### src/rtl/apb_requester.sv
`default_nettype none
// ============================================================================
//  Module      : apb_requester
//  Description : APB4 requester. It takes one transfer at a time from a
//                valid/ready user port and runs the SETUP and ACCESS phases
//                on the APB bus. It returns read data and an error flag on
//                a one-cycle response pulse.
//
//  Ports       : pclk, preset_n           clock, async active-low reset
//                req_valid/req_ready      user request handshake
//                req_write/addr/wdata/
//                req_strb/req_prot        request fields
//                rsp_valid/rdata/error    one-cycle completion response
//                paddr/pprot/psel/penable/
//                pwrite/pwdata/pstrb      APB request outputs (registered)
//                pready/prdata/pslverr    APB completer response
//
//  Options     : APB_TIMEOUT_EN - when defined, ACCESS aborts with an
//                error response after TIMEOUT_CYCLES cycles without pready.
//
//  Revision    : 1.0 - initial release
// ============================================================================
module apb_requester #(
    parameter int DATA_WIDTH     = 32,
    parameter int ADDR_WIDTH     = 10,
    parameter int BYTES_PER_WORD = DATA_WIDTH / 8,
    parameter int TIMEOUT_CYCLES = 16
) (
    input  logic                      pclk,
    input  logic                      preset_n,
    // user request port
    input  logic                      req_valid,
    output logic                      req_ready,
    input  logic                      req_write,
    input  logic [ADDR_WIDTH-1:0]     req_addr,
    input  logic [DATA_WIDTH-1:0]     req_wdata,
    input  logic [BYTES_PER_WORD-1:0] req_strb,
    input  logic [2:0]                req_prot,
    // user response port
    output logic                      rsp_valid,
    output logic [DATA_WIDTH-1:0]     rsp_rdata,
    output logic                      rsp_error,
    // APB requester side
    output logic [ADDR_WIDTH-1:0]     paddr,
    output logic [2:0]                pprot,
    output logic                      psel,
    output logic                      penable,
    output logic                      pwrite,
    output logic [DATA_WIDTH-1:0]     pwdata,
    output logic [BYTES_PER_WORD-1:0] pstrb,
    input  logic                      pready,
    input  logic [DATA_WIDTH-1:0]     prdata,
    input  logic                      pslverr
);

    // ------------------------------------------------------------------
    // Elaboration-time parameter sanity checks
    // ------------------------------------------------------------------
    if ((DATA_WIDTH % 8) != 0) begin : g_bad_data_width
        $error("apb_requester: DATA_WIDTH must be a multiple of 8");
    end
    if (TIMEOUT_CYCLES < 1) begin : g_bad_timeout
        $error("apb_requester: TIMEOUT_CYCLES must be >= 1");
    end

    // ------------------------------------------------------------------
    // State encoding
    // ------------------------------------------------------------------
    typedef enum logic [1:0] {
        S_IDLE   = 2'd0,
        S_SETUP  = 2'd1,
        S_ACCESS = 2'd2
    } state_t;

    state_t                    r_state;
    logic [ADDR_WIDTH-1:0]     r_paddr;
    logic [2:0]                r_pprot;
    logic                      r_psel;
    logic                      r_penable;
    logic                      r_pwrite;
    logic [DATA_WIDTH-1:0]     r_pwdata;
    logic [BYTES_PER_WORD-1:0] r_pstrb;
    logic                      r_rsp_valid;
    logic [DATA_WIDTH-1:0]     r_rsp_rdata;
    logic                      r_rsp_error;

`ifdef APB_TIMEOUT_EN
    // The counter only needs to reach TIMEOUT_CYCLES-1: the abort decision
    // is taken in the ACCESS cycle that would bring it to TIMEOUT_CYCLES.
    localparam int c_CNT_W = (TIMEOUT_CYCLES > 1) ? $clog2(TIMEOUT_CYCLES) : 1;
    localparam logic [c_CNT_W-1:0] c_CNT_LAST = c_CNT_W'(TIMEOUT_CYCLES - 1);

    logic [c_CNT_W-1:0] r_tmo_cnt;
`endif

    // Ready is derived directly from the state, so a new request can be
    // taken in the same cycle the previous response is presented.
    assign req_ready = (r_state == S_IDLE);

    // ------------------------------------------------------------------
    // Transfer sequencer
    // ------------------------------------------------------------------
    always_ff @(posedge pclk or negedge preset_n) begin
        if (!preset_n) begin
            r_state     <= S_IDLE;
            r_paddr     <= '0;
            r_pprot     <= '0;
            r_psel      <= 1'b0;
            r_penable   <= 1'b0;
            r_pwrite    <= 1'b0;
            r_pwdata    <= '0;
            r_pstrb     <= '0;
            r_rsp_valid <= 1'b0;
            r_rsp_rdata <= '0;
            r_rsp_error <= 1'b0;
`ifdef APB_TIMEOUT_EN
            r_tmo_cnt   <= '0;
`endif
        end else begin
            // Response is a single-cycle pulse; completion re-asserts it.
            r_rsp_valid <= 1'b0;

            case (r_state)
                S_IDLE: begin
                    if (req_valid) begin
                        r_state  <= S_SETUP;
                        r_psel   <= 1'b1;
                        r_paddr  <= req_addr;
                        r_pprot  <= req_prot;
                        r_pwrite <= req_write;
                        // Reads carry no write data or strobes on the bus.
                        r_pwdata <= req_write ? req_wdata : '0;
                        r_pstrb  <= req_write ? req_strb  : '0;
                    end
                end

                S_SETUP: begin
                    r_state   <= S_ACCESS;
                    r_penable <= 1'b1;
`ifdef APB_TIMEOUT_EN
                    r_tmo_cnt <= '0;
`endif
                end

                S_ACCESS: begin
                    // pready is tested first so that a response arriving
                    // on the abort cycle completes normally.
                    if (pready) begin
                        r_state     <= S_IDLE;
                        r_psel      <= 1'b0;
                        r_penable   <= 1'b0;
                        r_rsp_valid <= 1'b1;
                        r_rsp_error <= pslverr;
                        r_rsp_rdata <= r_pwrite ? '0 : prdata;
                    end
`ifdef APB_TIMEOUT_EN
                    else if (r_tmo_cnt == c_CNT_LAST) begin
                        r_state     <= S_IDLE;
                        r_psel      <= 1'b0;
                        r_penable   <= 1'b0;
                        r_rsp_valid <= 1'b1;
                        r_rsp_error <= 1'b1;
                        r_rsp_rdata <= '0;
                    end else begin
                        r_tmo_cnt <= r_tmo_cnt + 1'b1;
                    end
`endif
                end

                default: begin
                    r_state   <= S_IDLE;
                    r_psel    <= 1'b0;
                    r_penable <= 1'b0;
                end
            endcase
        end
    end

    // ------------------------------------------------------------------
    // Output mapping
    // ------------------------------------------------------------------
    assign paddr     = r_paddr;
    assign pprot     = r_pprot;
    assign psel      = r_psel;
    assign penable   = r_penable;
    assign pwrite    = r_pwrite;
    assign pwdata    = r_pwdata;
    assign pstrb     = r_pstrb;
    assign rsp_valid = r_rsp_valid;
    assign rsp_rdata = r_rsp_rdata;
    assign rsp_error = r_rsp_error;

endmodule
`default_nettype wire

### config.mk
export PLATFORM = ihp-sg13g2
export DESIGN_NAME = apb_requester
export DESIGN_NICKNAME = d
export VERILOG_FILES = /design/src/rtl/apb_requester.sv
export SDC_FILE = /design/constraint.sdc
export NUM_CORES = 1
export LEC_CHECK = 0
export BUFFER_PORTS_ARGS = -buffer_cell sg13g2_buf_2
export CORE_MARGIN = 25
export CORE_UTILIZATION = 35
export DETAILED_ROUTE_END_ITERATION = 10
export GPL_ROUTABILITY_DRIVEN = 0
export HOLD_SLACK_MARGIN = 0.06
export MAX_ROUTING_LAYER = Metal4
export PLACE_DENSITY_LB_ADDON = 0.05
export SETUP_SLACK_MARGIN = 0.1
export SYNTH_ARGS = -nofsm -noshare
export SYNTH_HDL_FRONTEND = slang
export SYNTH_SLANG_ARGS = --single-unit
### constraint.sdc
create_clock -name pclk -period 0.9 [get_ports pclk]
set_clock_uncertainty 0.15 [all_clocks]
set_input_delay 0.135 -clock pclk [delete_from_list [all_inputs] [get_ports pclk]]
set_output_delay 0.135 -clock pclk [all_outputs]
set_load 0.005 [all_outputs]
Word-level counts from Yosys, hierarchy flattened
Index checks and enable logic that the tools add are counted.
- logic and storage cells: 35
- register bits after elaboration: 88
- input port bits: 87
- mux-type cells: 12
- reduce and logical (&&, ||, !) cells: 6
- bitwise gates (word level): 2
- equal/unequal tests: 4
- operators with widths (operator ; number):
    two-way mux 32 bit ; 2
    AND reduction 2 bit ; 4
    case mux 1 bit (3 select lines) ; 2
    case mux 2 bit (3 select lines) ; 1
    two-way mux 1 bit ; 4
    two-way mux 2 bit ; 2
    two-way mux 4 bit ; 1
    != test 2 bit, second input constant ; 2
    AND reduction 3 bit ; 1
    equality test 2 x 1 -> 1 bit, second input constant ; 1
    equality test 2 bit, second input constant ; 1
    zero test 2 bit ; 1
    inverter 1 bit ; 2

Longest topological paths before layout
Gate-level depths: netlist (run 1).
- depth after elaboration: 3
- depth in mapped cells: 6

Worst setup path before layout (run 1)
No wires, ideal clock.
- path type: register -> register
- from: reg r_state[0]
- to: reg r_rsp_rdata[22] (netlist: rsp_rdata[22])
- data required time: 0.623 ns
- setup time: 0.127 ns
- slack: -0.050 ns
- stages on the path, launching flop included: 7
- clock period less this slack: 0.950 ns
- data arrival time: 0.673 ns
- buffers on the path: 3
- cells stage by stage: dfrbpq_1 > nand3b_1 > buf_2 > buf_8 > buf_4 > nand2_1 > o21ai_1
- longest elaborated chain between the ends: 2
- ends and longest elaborated chain (what ; line ; source):
    start, declared ; 75 ; state_t r_state;
    start signal, assigned ; 105 ; r_state <= S_IDLE;
    start signal, assigned ; 126 ; r_state <= S_SETUP;
    start signal, assigned ; 138 ; r_state <= S_ACCESS;
    equality test 2 bit ; 123 ; case (r_state)
    AND reduction 2 bit (no line) ; n/a ;
    end signal, assigned ; 154 ; r_rsp_rdata <= r_pwrite ? '0 : prdata;
    end, declared ; 84 ; logic [DATA_WIDTH-1:0] r_rsp_rdata;
Every way passes these cells.
A chain may end at the register's enable or synchronous reset.

Final worst setup path (run 1)
- from: reg r_state[0]
- to: out req_ready
- longest elaborated chain between the ends: 1
- ends and longest elaborated chain (what ; line ; source):
    zero test 2 bit ; 98 ; assign req_ready = (r_state == S_IDLE);
    end, declared ; 33 ; output logic req_ready,
Every way passes these cells.

==> out/qor.csv, run 1 <==
stage,metric,value,unit
outcome,run_status,finished with violations,
outcome,violations,"max-fanout violations, negative setup slack",
worst_setup_path,r2r_cells,5,
sta,hold_viol,0,
synth,ys_ff_latch,88,
sta,tightest_slew,0.168,ns
route,num_vias,3433,
layout,areaGrowthSynthToFinish,83.6,%
cts,htree_num_levels,4,
cts,postCtsHoldBufs,88,
sta,layout_min_cycle_time,1.00,ns
sta,timing.setup.tns,-5.78,ns
power_and_ir_drop,power,18.4,mW
cts,cts_buffers,17,
floorplan,die_w,191,µm
route,firstDrtPassIters,4,
cts,clock-sinks,88,
worst_setup_path,crit_arrival,0.72,ns
global_route,antenna_found_initial,0,
synth,syn-cell-area,6950,µm²
route,drtAntennaViolNets,0,
layout,utilization,0.669,
global_route,grt_overflow,0,
synth,avgSynthCellArea,22.6,µm²
layout,n_fill_cell,883,
floorplan,dieArea,36500,µm²
global_route,grt_util_all_layers,0.0940,
floorplan,die_y,191,µm
route,drt-initial-drc-count,108,
layout,multi_input_area,2210,µm²
power_and_ir_drop,ir_drop,24100,µV
min_path,worstHoldStart,pready,
sta,drv_fanout,1,
min_path,whs_path_depth,5,
floorplan,initial_core_util,0.364,
worst_setup_path,crit_chain,nor2_2 > buf_2 > buf_8,
synth,synth_fp_nets,394,
cts,root_buffer,buf_8,
worst_setup_path,critPathKind,register to output pin,
layout,seq_area,4370,µm²
sta,drv_slew,0,
route,wl_per_cell,26.1,µm
placement,hpwl,13800,µm
floorplan,core_area,19100,µm²
sta,setup_viol,84,
sta,relSlewSlack,0.933,
worst_setup_path,critical_path.max_fanout,3,
floorplan,tap_cells,0,
min_path,min_path_type,input pin to register,
layout,finalNetCount,810,
worst_setup_path,cp_slowest_stage_delay,0.19,ns
floorplan,rows,36,
global_route,grt_start_max_net_pins,17,
route,vias_per_cell,4.71,
power_and_ir_drop,power_leakage,540,nW
power_and_ir_drop,power_density,1440,nW/µm²
cts,clock_path_buffers,2,
floorplan,num_io_pins,174,
synth,ys_seq_area_frac,0.620,
sta,fmax,999,MHz
route,wirelength,19000,µm
sta,fin_ws,-0.101,ns
cts,tritoncts,built,
route,route.detailed.drc,0,
worst_setup_path,cp-end-kind,output pin,
worst_setup_path,rr_endpoint,rsp_rdata[27],
global_route,grt_pass1_wl,27100,µm
worst_setup_path,critPathRequiredTime,0.61,ns
global_route,grt_pass1_vias,3767,
layout,drive_gt1_frac,0.402,
placement,port_buffers,173,
worst_setup_path,slowest_stage,dfrbpq_2,
worst_setup_path,regToRegStartpoint,r_state[0],
worst_setup_path,cp-start-kind,register,
sta,timing.final.crit_share,1.11,
worst_setup_path,r2r_slack,-0.10,ns
flow_run,drv_cap,0,
min_path,min_to,psel,
synth,ys_types,19,
synth,yosys_warnings,1,
synth,synth_cells,307,
cts,clk_pin_slew_worst_paths,0.03,ns
sta,rsz0062_at_grt,true,
layout,diodes,0,
cts,clock_latency,0.29,ns
==> cells in the final DEF, fill, tap and decap left out, drive strengths merged, types with 13 or more instances in the layout <==
| master | Yosys | layout |
|---|---|---|
| dfrbpq | 88 | 88 |
| buf | 21 | 348 |
| mux2 | 51 | 51 |
| dlygate4sd3 | 0 | 86 |
| inv | 5 | 13 |
| nand2 | 34 | 34 |
| nand2b | 32 | 32 |
| and2 | 36 | 36 |
| o21ai | 35 | 35 |
==> per-stage QoR <==
stage	hold WS [ns]	instances	worst slack (ns)	area, µm²
2_1_floorplan	0.0820	307	-0.00263	6960
3_3_place_gp	0.119	521	-0.0615	8850
3_5_place_dp	0.125	522	-0.132	8860
4_1_cts	0.0231	704	-0.112	12200
5_1_grt	0.0320	729	-0.160	12800
6_report	0.0286	729	-0.101	12800
==> power breakdown <==
group / switching, mW / total (mW) / internal (mW)
Clock: 1.19 / 3.87 / 2.68
Combinational: 2.02 / 6.21 / 4.19
Sequential: 0.567 / 8.28 / 7.72
Total: 3.78 / 18.4 / 14.6
==> Yosys cell counts <==
master / instances / area share
dfrbpq_1: 88 / 0.62
a22oi_1: 1 / 0.0016
mux2_2: 1 / 0.0029
o21ai_1: 35 / 0.046
a21o_1: 1 / 0.0018
nand2_2: 1 / 0.0016
nand2_1: 33 / 0.034
buf_2: 7 / 0.0091
inv_1: 5 / 0.0039
nor2_2: 1 / 0.0016
and2_1: 36 / 0.047
nor3_1: 1 / 0.0013
nand2b_1: 32 / 0.042
buf_8: 5 / 0.017
nand3b_1: 1 / 0.0018
buf_16: 5 / 0.033
buf_1: 3 / 0.0031
mux2_1: 50 / 0.13
buf_4: 1 / 0.0021
==> registers in the layout, summed over array words and instances (netlist names) <==
register   count
penable        1
rsp_error      1
pprot          3
psel           1
pwrite         1
paddr         10
rsp_rdata     32
pstrb          4
rsp_valid      1
r_state        2
pwdata        32
==> how the worst max path moves through the flow <==
stage          startpoint             to  cells after the start
2_1_floorplan  r_state[0]  rsp_rdata[10]                      5
5_1_grt        r_state[1]  rsp_rdata[27]                      5
3_3_place_gp   r_state[1]  rsp_rdata[17]                      5
6_report       r_state[0]      req_ready                      3
4_1_cts        r_state[0]      req_ready                      3
3_5_place_dp    req_write     pwdata[21]                      5
==> timing repair <==
item,in CTS,in global routing
setup buffers,69,26
gates resized for setup,70,54
gates cloned,0,0
setup endpoints to repair,172,175
pin swaps,29,8
endpoints found under the hold margin,92,5
==> kinds of logic after synthesis <==
kind of cell    synth area share
compound gates            0.0491
buf+inv                   0.0679
flops                      0.620
mux                        0.133
simple gates               0.129
==> cell type report <==
type                    count  share of cell area
flip-flops and latches     88               0.342
multi-input cells         193               0.173
clock inverters             8             0.00341
clock buffers              17              0.0587
inverters                   5             0.00355
repair buffers            418               0.419
==> routing by layer <==
layer	part of all wire	routed length (µm)	up-vias	GRT usage
Metal4	0.0098	186	0	0
Metal3	0.42	8020	25	0.104
Metal5	0	0	-	-
Metal2	0.57	10800	1480	0.176
Metal1	-	-	1928	-
==> worst max-delay path: cells and delay by family (launching register included) <==
kind                   cells  cell delay [ns]
and+or+nand+nor            1             0.07
buffers and inverters      2             0.17
DFF                        1             0.19
Note: power is estimated with default switching activity, not from simulation.
==> run 2: changes to the inputs <==
--- a/config.mk
+++ b/config.mk
@@ -5,12 +5,11 @@
 export SDC_FILE = /design/constraint.sdc
 export NUM_CORES = 1
 export LEC_CHECK = 0
-export BUFFER_PORTS_ARGS = -buffer_cell sg13g2_buf_2
+export BUFFER_PORTS_ARGS = -buffer_cell sg13g2_buf_4
 export CORE_MARGIN = 25
 export CORE_UTILIZATION = 35
 export DETAILED_ROUTE_END_ITERATION = 10
 export GPL_ROUTABILITY_DRIVEN = 0
-export HOLD_SLACK_MARGIN = 0.06
 export MAX_ROUTING_LAYER = Metal4
 export PLACE_DENSITY_LB_ADDON = 0.05
 export SETUP_SLACK_MARGIN = 0.1
==> run 2 against run 1 <==
Compared with the run above: the flow still finishes with violations (max-fanout violations, negative setup slack); critical path depth stayed put; global-route usage is 0.96 points higher; largest cell class unchanged; setup slack gained 0.0065 ns; final cell count is 1.8% lower; die area unchanged; via count decreased by 0.79%; power increased by 12%; critical path type unchanged; clock-buffer cell count unchanged; wire length rose by 7.4%.
==> out/qor.csv, run 2 (synthesized netlist as in run 1, its figures left out) <==
stage,metric,value,unit,change
floorplan,die_w,191,µm,unchanged
worst_setup_path,regToRegStartpoint,r_state[0],,unchanged
layout,mostFrequentLayoutCells,"buf_8, buf_1, buf_4",,"was buf_2, buf_1, dlygate4sd3_1"
sta,drv_slew,0,,unchanged
route,route.detailed.drc,0,,unchanged
cts,htree_num_levels,4,,unchanged
global_route,grt_util_all_layers,0.104,,was 0.0940
route,metal4_length,133,µm,was 186 µm
sta,fin_hold_ws,0.00582,ns,was 0.0286 ns
sta,timing.final.crit_share,1.10,,was 1.11
flow_run,drv_cap,0,,unchanged
layout,finalNonFillerCells,716,,was 729
cts,clock-sinks,88,,unchanged
power_and_ir_drop,ir_drop,28600,µV,was 24100 µV
worst_setup_path,crit_arrival,0.71,ns,was 0.72 ns
global_route,grt_pass1_wl,30000,µm,was 27100 µm
route,wl_per_cell,28.6,µm,was 26.1 µm
route,vias_per_cell,4.76,,was 4.71
cts,clk_pin_slew_worst_paths,0.03,ns,about the same
floorplan,rows,36,,unchanged
outcome,run_status,finished with violations,,unchanged
placement,hpwl,14000,µm,was 13800 µm
global_route,grt_overflow,0,,unchanged
placement,dp.cells,519,,was 522
layout,layout_commonest_cell,buf_8,,was buf_2
worst_setup_path,critPathKind,register to output pin,,unchanged
worst_setup_path,r2r_cells,5,,unchanged
sta,setup_viol,84,,unchanged
outcome,violations,"max-fanout violations, negative setup slack",,unchanged
worst_setup_path,critical_path.max_fanout,3,,unchanged
worst_setup_path,cp-end-kind,output pin,,unchanged
sta,tightest_slew,0.209,ns,was 0.168 ns
floorplan,tap_cells,0,,unchanged
global_route,grt_pass1_vias,3944,,was 3767
layout,utilization,0.744,,was 0.669
worst_setup_path,r2r_slack,-0.08,ns,was -0.10 ns
layout,finalNetCount,797,,was 810
layout,seq_area,4470,µm²,was 4370 µm²
route,firstDrtPassIters,4,,unchanged
route,drt-initial-drc-count,142,,was 108
cts,clock_path_buffers,2,,unchanged
worst_setup_path,rr_endpoint,rsp_error,,was rsp_rdata[27]
floorplan,initial_core_util,0.364,,unchanged
sta,hold_viol,0,,unchanged
layout,diodes,0,,unchanged
global_route,antenna_found_initial,0,,unchanged
route,metal2_length,12200,µm,was 10800 µm
worst_setup_path,cp-start-kind,register,,unchanged
cts,clock_latency,0.29,ns,about the same
route,wirelength,20400,µm,was 19000 µm
route,num_vias,3406,,was 3433
sta,fmax,1010,MHz,was 999 MHz
sta,rsz0062_at_grt,true,,unchanged
min_path,min_path_type,input pin to async pin,,was input pin to register
layout,multi_input_area,2220,µm²,was 2210 µm²
sta,fin_ws,-0.0944,ns,was -0.101 ns
layout,drive_gt1_frac,0.475,,was 0.402
route,wl_metal3,8090,µm,was 8020 µm
placement,pre_cts_slack,-0.118,ns,was -0.132 ns
floorplan,num_io_pins,174,,unchanged
sta,relSlewSlack,0.916,,was 0.933
power_and_ir_drop,power_density,1450,nW/µm²,was 1440 nW/µm²
power_and_ir_drop,power,20.5,mW,was 18.4 mW
layout,areaGrowthSynthToFinish,104,%,was 83.6%
floorplan,die_y,191,µm,unchanged
worst_setup_path,critPathRequiredTime,0.61,ns,about the same
layout,n_fill_cell,726,,was 883
cts,root_buffer,buf_8,,unchanged
cts,tritoncts,built,,unchanged
floorplan,core_area,19100,µm²,unchanged
global_route,grt_start_max_net_pins,17,,unchanged
power_and_ir_drop,power_leakage,512,nW,was 540 nW
placement,port_buffers,173,,unchanged
cts,cts_buffers,17,,unchanged
sta,drv_fanout,1,,unchanged
route,drtAntennaViolNets,0,,unchanged
floorplan,dieArea,36500,µm²,unchanged
sta,layout_min_cycle_time,0.994,ns,was 1.00 ns
run 2: where the power goes:
part,switching [mW],total (mW),internal (mW)
registers,0.867,8.77,7.91
clock network,1.24,3.93,2.68
logic,2.04,7.83,5.78
total,4.15,20.5,16.4
run 2: worst max path at each step:
| stage | startpoint | to | slack [ns] |
|---|---|---|---|
| after floorplan | r_state[0] | rsp_rdata[10] | -0.003 |
| after global placement | pready | rsp_rdata[20] | -0.11 |
| after detailed placement | pready | rsp_rdata[30] | -0.12 |
| after CTS | r_state[0] | req_ready | -0.11 |
| after global routing | r_state[0] | req_ready | -0.15 |
| final | r_state[0] | req_ready | -0.09 |
run 2: cell type report:
class / instances / share of cell area
repair buffers: 405 / 0.471
inverters: 5 / 0.00217
flip-flops and latches: 88 / 0.315
clock inverters: 8 / 0.00307
clock buffers: 17 / 0.0528
multi-input cells: 193 / 0.156
run 2: per-stage QoR:
step,instance area (µm²),setup TNS [ns]
CTS,13900,-3.90
floorplan,6960,-0.0744
finish,14200,-4.97
detailed placement,9740,-5.38
global route,14200,-9.27
global placement,9740,-4.73
run 2: per-layer routing:
layer | global-route usage | up-vias | part of all wire
Metal3 | 0.109 | 18 | 0.40
Metal1 | - | 1901 | -
Metal5 | - | - | 0
Metal2 | 0.200 | 1487 | 0.60
Metal4 | 0 | 0 | 0.0065
run 2: worst max-delay path: stages (launching register included):
cell and delay [ns]:
dfrbpq_2 0.19, nor2_2 0.07, buf_2 0.09, buf_8 0.07
run 2: what timing repair did:
action	CTS	global route
pin swaps	24	13
hold buffers	89	0
endpoints found under the setup margin	172	174
hold endpoints to repair	86	0
setup buffers	69	14
resized for setup	206	27
==> run 3: changes to the inputs <==
==> constraint.sdc (replaced) <==
create_clock -name pclk -period 0.9 [get_ports pclk]
set_clock_uncertainty 0.15 [all_clocks]
set_input_delay 0.045 -clock pclk [delete_from_list [all_inputs] [get_ports pclk]]
set_output_delay 0.045 -clock pclk [all_outputs]
set_load 0.005 [all_outputs]
==> run 3 against run 2 <==
Compared with the run above: the run still ends with max-fanout violations, negative setup slack unresolved; sequential share of layout area increased by 2.3 points; worst hold slack lost 0.0017 ns; fmax is 2.0% higher; first-iteration DRC count grew 18%; register-to-register slack about the same; critical path depth rose by 1; power down 9.3%; cell area shrank 7.2%.
==> out/qor.csv, run 3 (synthesized netlist as in run 1, its figures left out) <==
stage,metric,value,unit,change
power_and_ir_drop,power_leakage,539,nW,was 512 nW
layout,n_fill_cell,815,,was 726
min_path,min_path_type,input pin to register,,was input pin to async pin
power_and_ir_drop,power_frac_comb,0.333,,was 0.381
global_route,grt_pass1_wl,26800,µm,was 30000 µm
floorplan,tap_cells,0,,unchanged
cts,clk_pin_slew_worst_paths,0.03,ns,about the same
global_route,grt_util_all_layers,0.0938,,was 0.104
route,wl_metal3,7860,µm,was 8090 µm
power_and_ir_drop,p_clk_frac,0.209,,was 0.191
global_route,grt_start_max_net_pins,17,,unchanged
route,wirelength,18800,µm,was 20400 µm
power_and_ir_drop,power.internal,14.9,mW,was 16.4 mW
worst_setup_path,cp_common_cell,buf_4,,
floorplan,die_w,191,µm,unchanged
power_and_ir_drop,power_density,1410,nW/µm²,was 1450 nW/µm²
layout,areaGrowthSynthToFinish,89.5,%,was 104%
cts,clock_path_buffers,2,,unchanged
power_and_ir_drop,seqPwrFrac,0.457,,was 0.427
worst_setup_path,critPathKind,input pin to async pin,,was register to output pin
placement,pre_cts_slack,-0.105,ns,was -0.118 ns
global_route,grt_overflow,0,,unchanged
layout,finalNetCount,753,,was 797
placement,dp.cells,521,,was 519
min_path,worstHoldStart,req_write,,
power_and_ir_drop,ir_drop,37400,µV,was 28600 µV
worst_setup_path,cp_slowest_stage_delay,0.51,ns,was 0.19 ns
cts,tritoncts,built,,unchanged
route,route.detailed.drc,0,,unchanged
sta,layout_min_cycle_time,0.975,ns,was 0.994 ns
worst_setup_path,slowest_stage,dlygate4sd3_1,,was dfrbpq_2
floorplan,initial_core_util,0.364,,unchanged
layout,diodes,0,,unchanged
layout,layout_commonest_cell,buf_4,,was buf_8
sta,drv_fanout,1,,unchanged
placement,hpwl,13800,µm,was 14000 µm
outcome,violations,"max-fanout violations, negative setup slack",,unchanged
sta,setup_viol,125,,was 84
layout,mostFrequentLayoutCells,"buf_4, dlygate4sd3_1, dfrbpq_2",,"was buf_8, buf_1, buf_4"
floorplan,num_io_pins,174,,unchanged
route,metal4_length,55,µm,was 133 µm
cts,cts_buffers,17,,unchanged
worst_setup_path,regToRegStartpoint,r_state[0],,unchanged
route,drt-initial-drc-count,167,,was 142
layout,finalNonFillerCells,672,,was 716
route,vias_per_cell,4.75,,was 4.76
worst_setup_path,crit_chain,buf_4 > dlygate4sd3_1 > buf_4 > buf_2,,was nor2_2 > buf_2 > buf_8
global_route,antenna_found_initial,0,,unchanged
route,drtAntennaViolNets,0,,unchanged
sta,hold_viol,0,,unchanged
placement,port_buffers,173,,unchanged
layout,drive_gt1_frac,0.493,,was 0.475
sta,relSlewSlack,0.909,,was 0.916
sta,fin_ws,-0.0746,ns,was -0.0944 ns
cts,clock-sinks,88,,unchanged
floorplan,die_y,191,µm,unchanged
global_route,grt_pass1_vias,3583,,was 3944
sta,fmax,1030,MHz,was 1010 MHz
power_and_ir_drop,p_sw_frac,0.200,,was 0.202
cts,root_buffer,buf_8,,unchanged
sta,fin_hold_ws,0.00413,ns,was 0.00582 ns
sta,rsz0062_at_grt,true,,unchanged
sta,timing.final.crit_share,1.08,,was 1.10
layout,stdcell_area,13200,µm²,was 14200 µm²
route,firstDrtPassIters,4,,unchanged
route,top_layer,Metal4,,unchanged
min_path,whs_path_depth,4,,
sta,tightest_slew,0.229,ns,was 0.209 ns
worst_setup_path,critPathLaunch,preset_n,,was r_state[0]
floorplan,rows,36,,unchanged
route,num_vias,3195,,was 3406
route,wl_per_cell,27.9,µm,was 28.6 µm
cts,htree_num_levels,4,,unchanged
worst_setup_path,crit_arrival,0.97,ns,was 0.71 ns
placement,dpl_cell_area,9740,µm²,unchanged
route,metal2_length,10800,µm,was 12200 µm
cts,clock_latency,0.29,ns,about the same
floorplan,dieArea,36500,µm²,unchanged
worst_setup_path,critPathRequiredTime,0.89,ns,was 0.61 ns
power_and_ir_drop,switchingPower,3.72,mW,was 4.15 mW
sta,drv_slew,0,,unchanged
outcome,run_status,finished with violations,,unchanged
worst_setup_path,cp-start-kind,input pin,,was register
sta,timing.setup.tns,-4.55,ns,was -4.97 ns
floorplan,core_area,19100,µm²,unchanged
worst_setup_path,cp-end-kind,async pin,,was output pin
worst_setup_path,critical_path.max_fanout,8,,was 3
flow_run,drv_cap,0,,unchanged
worst_setup_path,r2r_cells,5,,unchanged
## run 3: changes by cell type in the layout (fill, tap and decap cells not counted), sizes merged
| cell | before | now |
|---|---|---|
| buf | 333 | 287 |
| dlygate4sd3 | 88 | 91 |
| dlygate4sd2 | 1 | 0 |
## run 3: repair_timing
| action | CTS | global route |
|---|---|---|
| setup buffers | 3 | 32 |
| setup endpoints to repair | 96 | 245 |
| endpoints found under the hold margin | 108 | 17 |
| gates resized for setup | 42 | 114 |
| hold buffers | 91 | 1 |
| pin swaps | 20 | 19 |
## run 3: power by group through the flow
stage	registers, mW	logic, mW	clock network, mW
after global routing	8.66	6.69	4.11
after floorplan	8.13	2.02	0
after detailed placement	8.26	4.79	0
final	8.51	6.21	3.90
after CTS	8.27	5.48	3.96
after global placement	8.26	4.75	0
## run 3: stage by stage
stage | utilization | power, mW
after CTS | 0.648 | 17.7
after global routing | 0.691 | 19.5
after detailed placement | 0.511 | 13.1
after global placement | 0.511 | 13.0
final | 0.691 | 18.6
after floorplan | - | 10.1
## run 3: worst paths after layout
path	end	slack [ns]
setup / recovery	pwdata[6]	-0.07
hold / removal	pwdata[24]	0.004
setup reg to reg	rsp_error	-0.07
hold reg to reg	rsp_rdata[20]	0.13
max in group pclk	rsp_error	-0.07
min in group asynchronous	pprot[1]	0.34
## run 3: critical path, delay by kind of cell
kind / cells / cell delay [ns]
buf+inv: 4 / 0.92
## run 3: per-layer routing
metal,track usage,vias up
Metal5,-,-
Metal2,0.173,1370
Metal4,0,0
Metal3,0.105,14
Metal1,-,1811
## run 3: area by class of cell
type	instances	area (µm²)	area share
Clock inverter	8	43.5	0.00331
Timing Repair Buffer	361	5680	0.431
Sequential cell	88	4450	0.338
Clock buffer	17	749	0.0569
Multi-Input combinational cell	193	2220	0.169
Inverter	5	36.3	0.00275
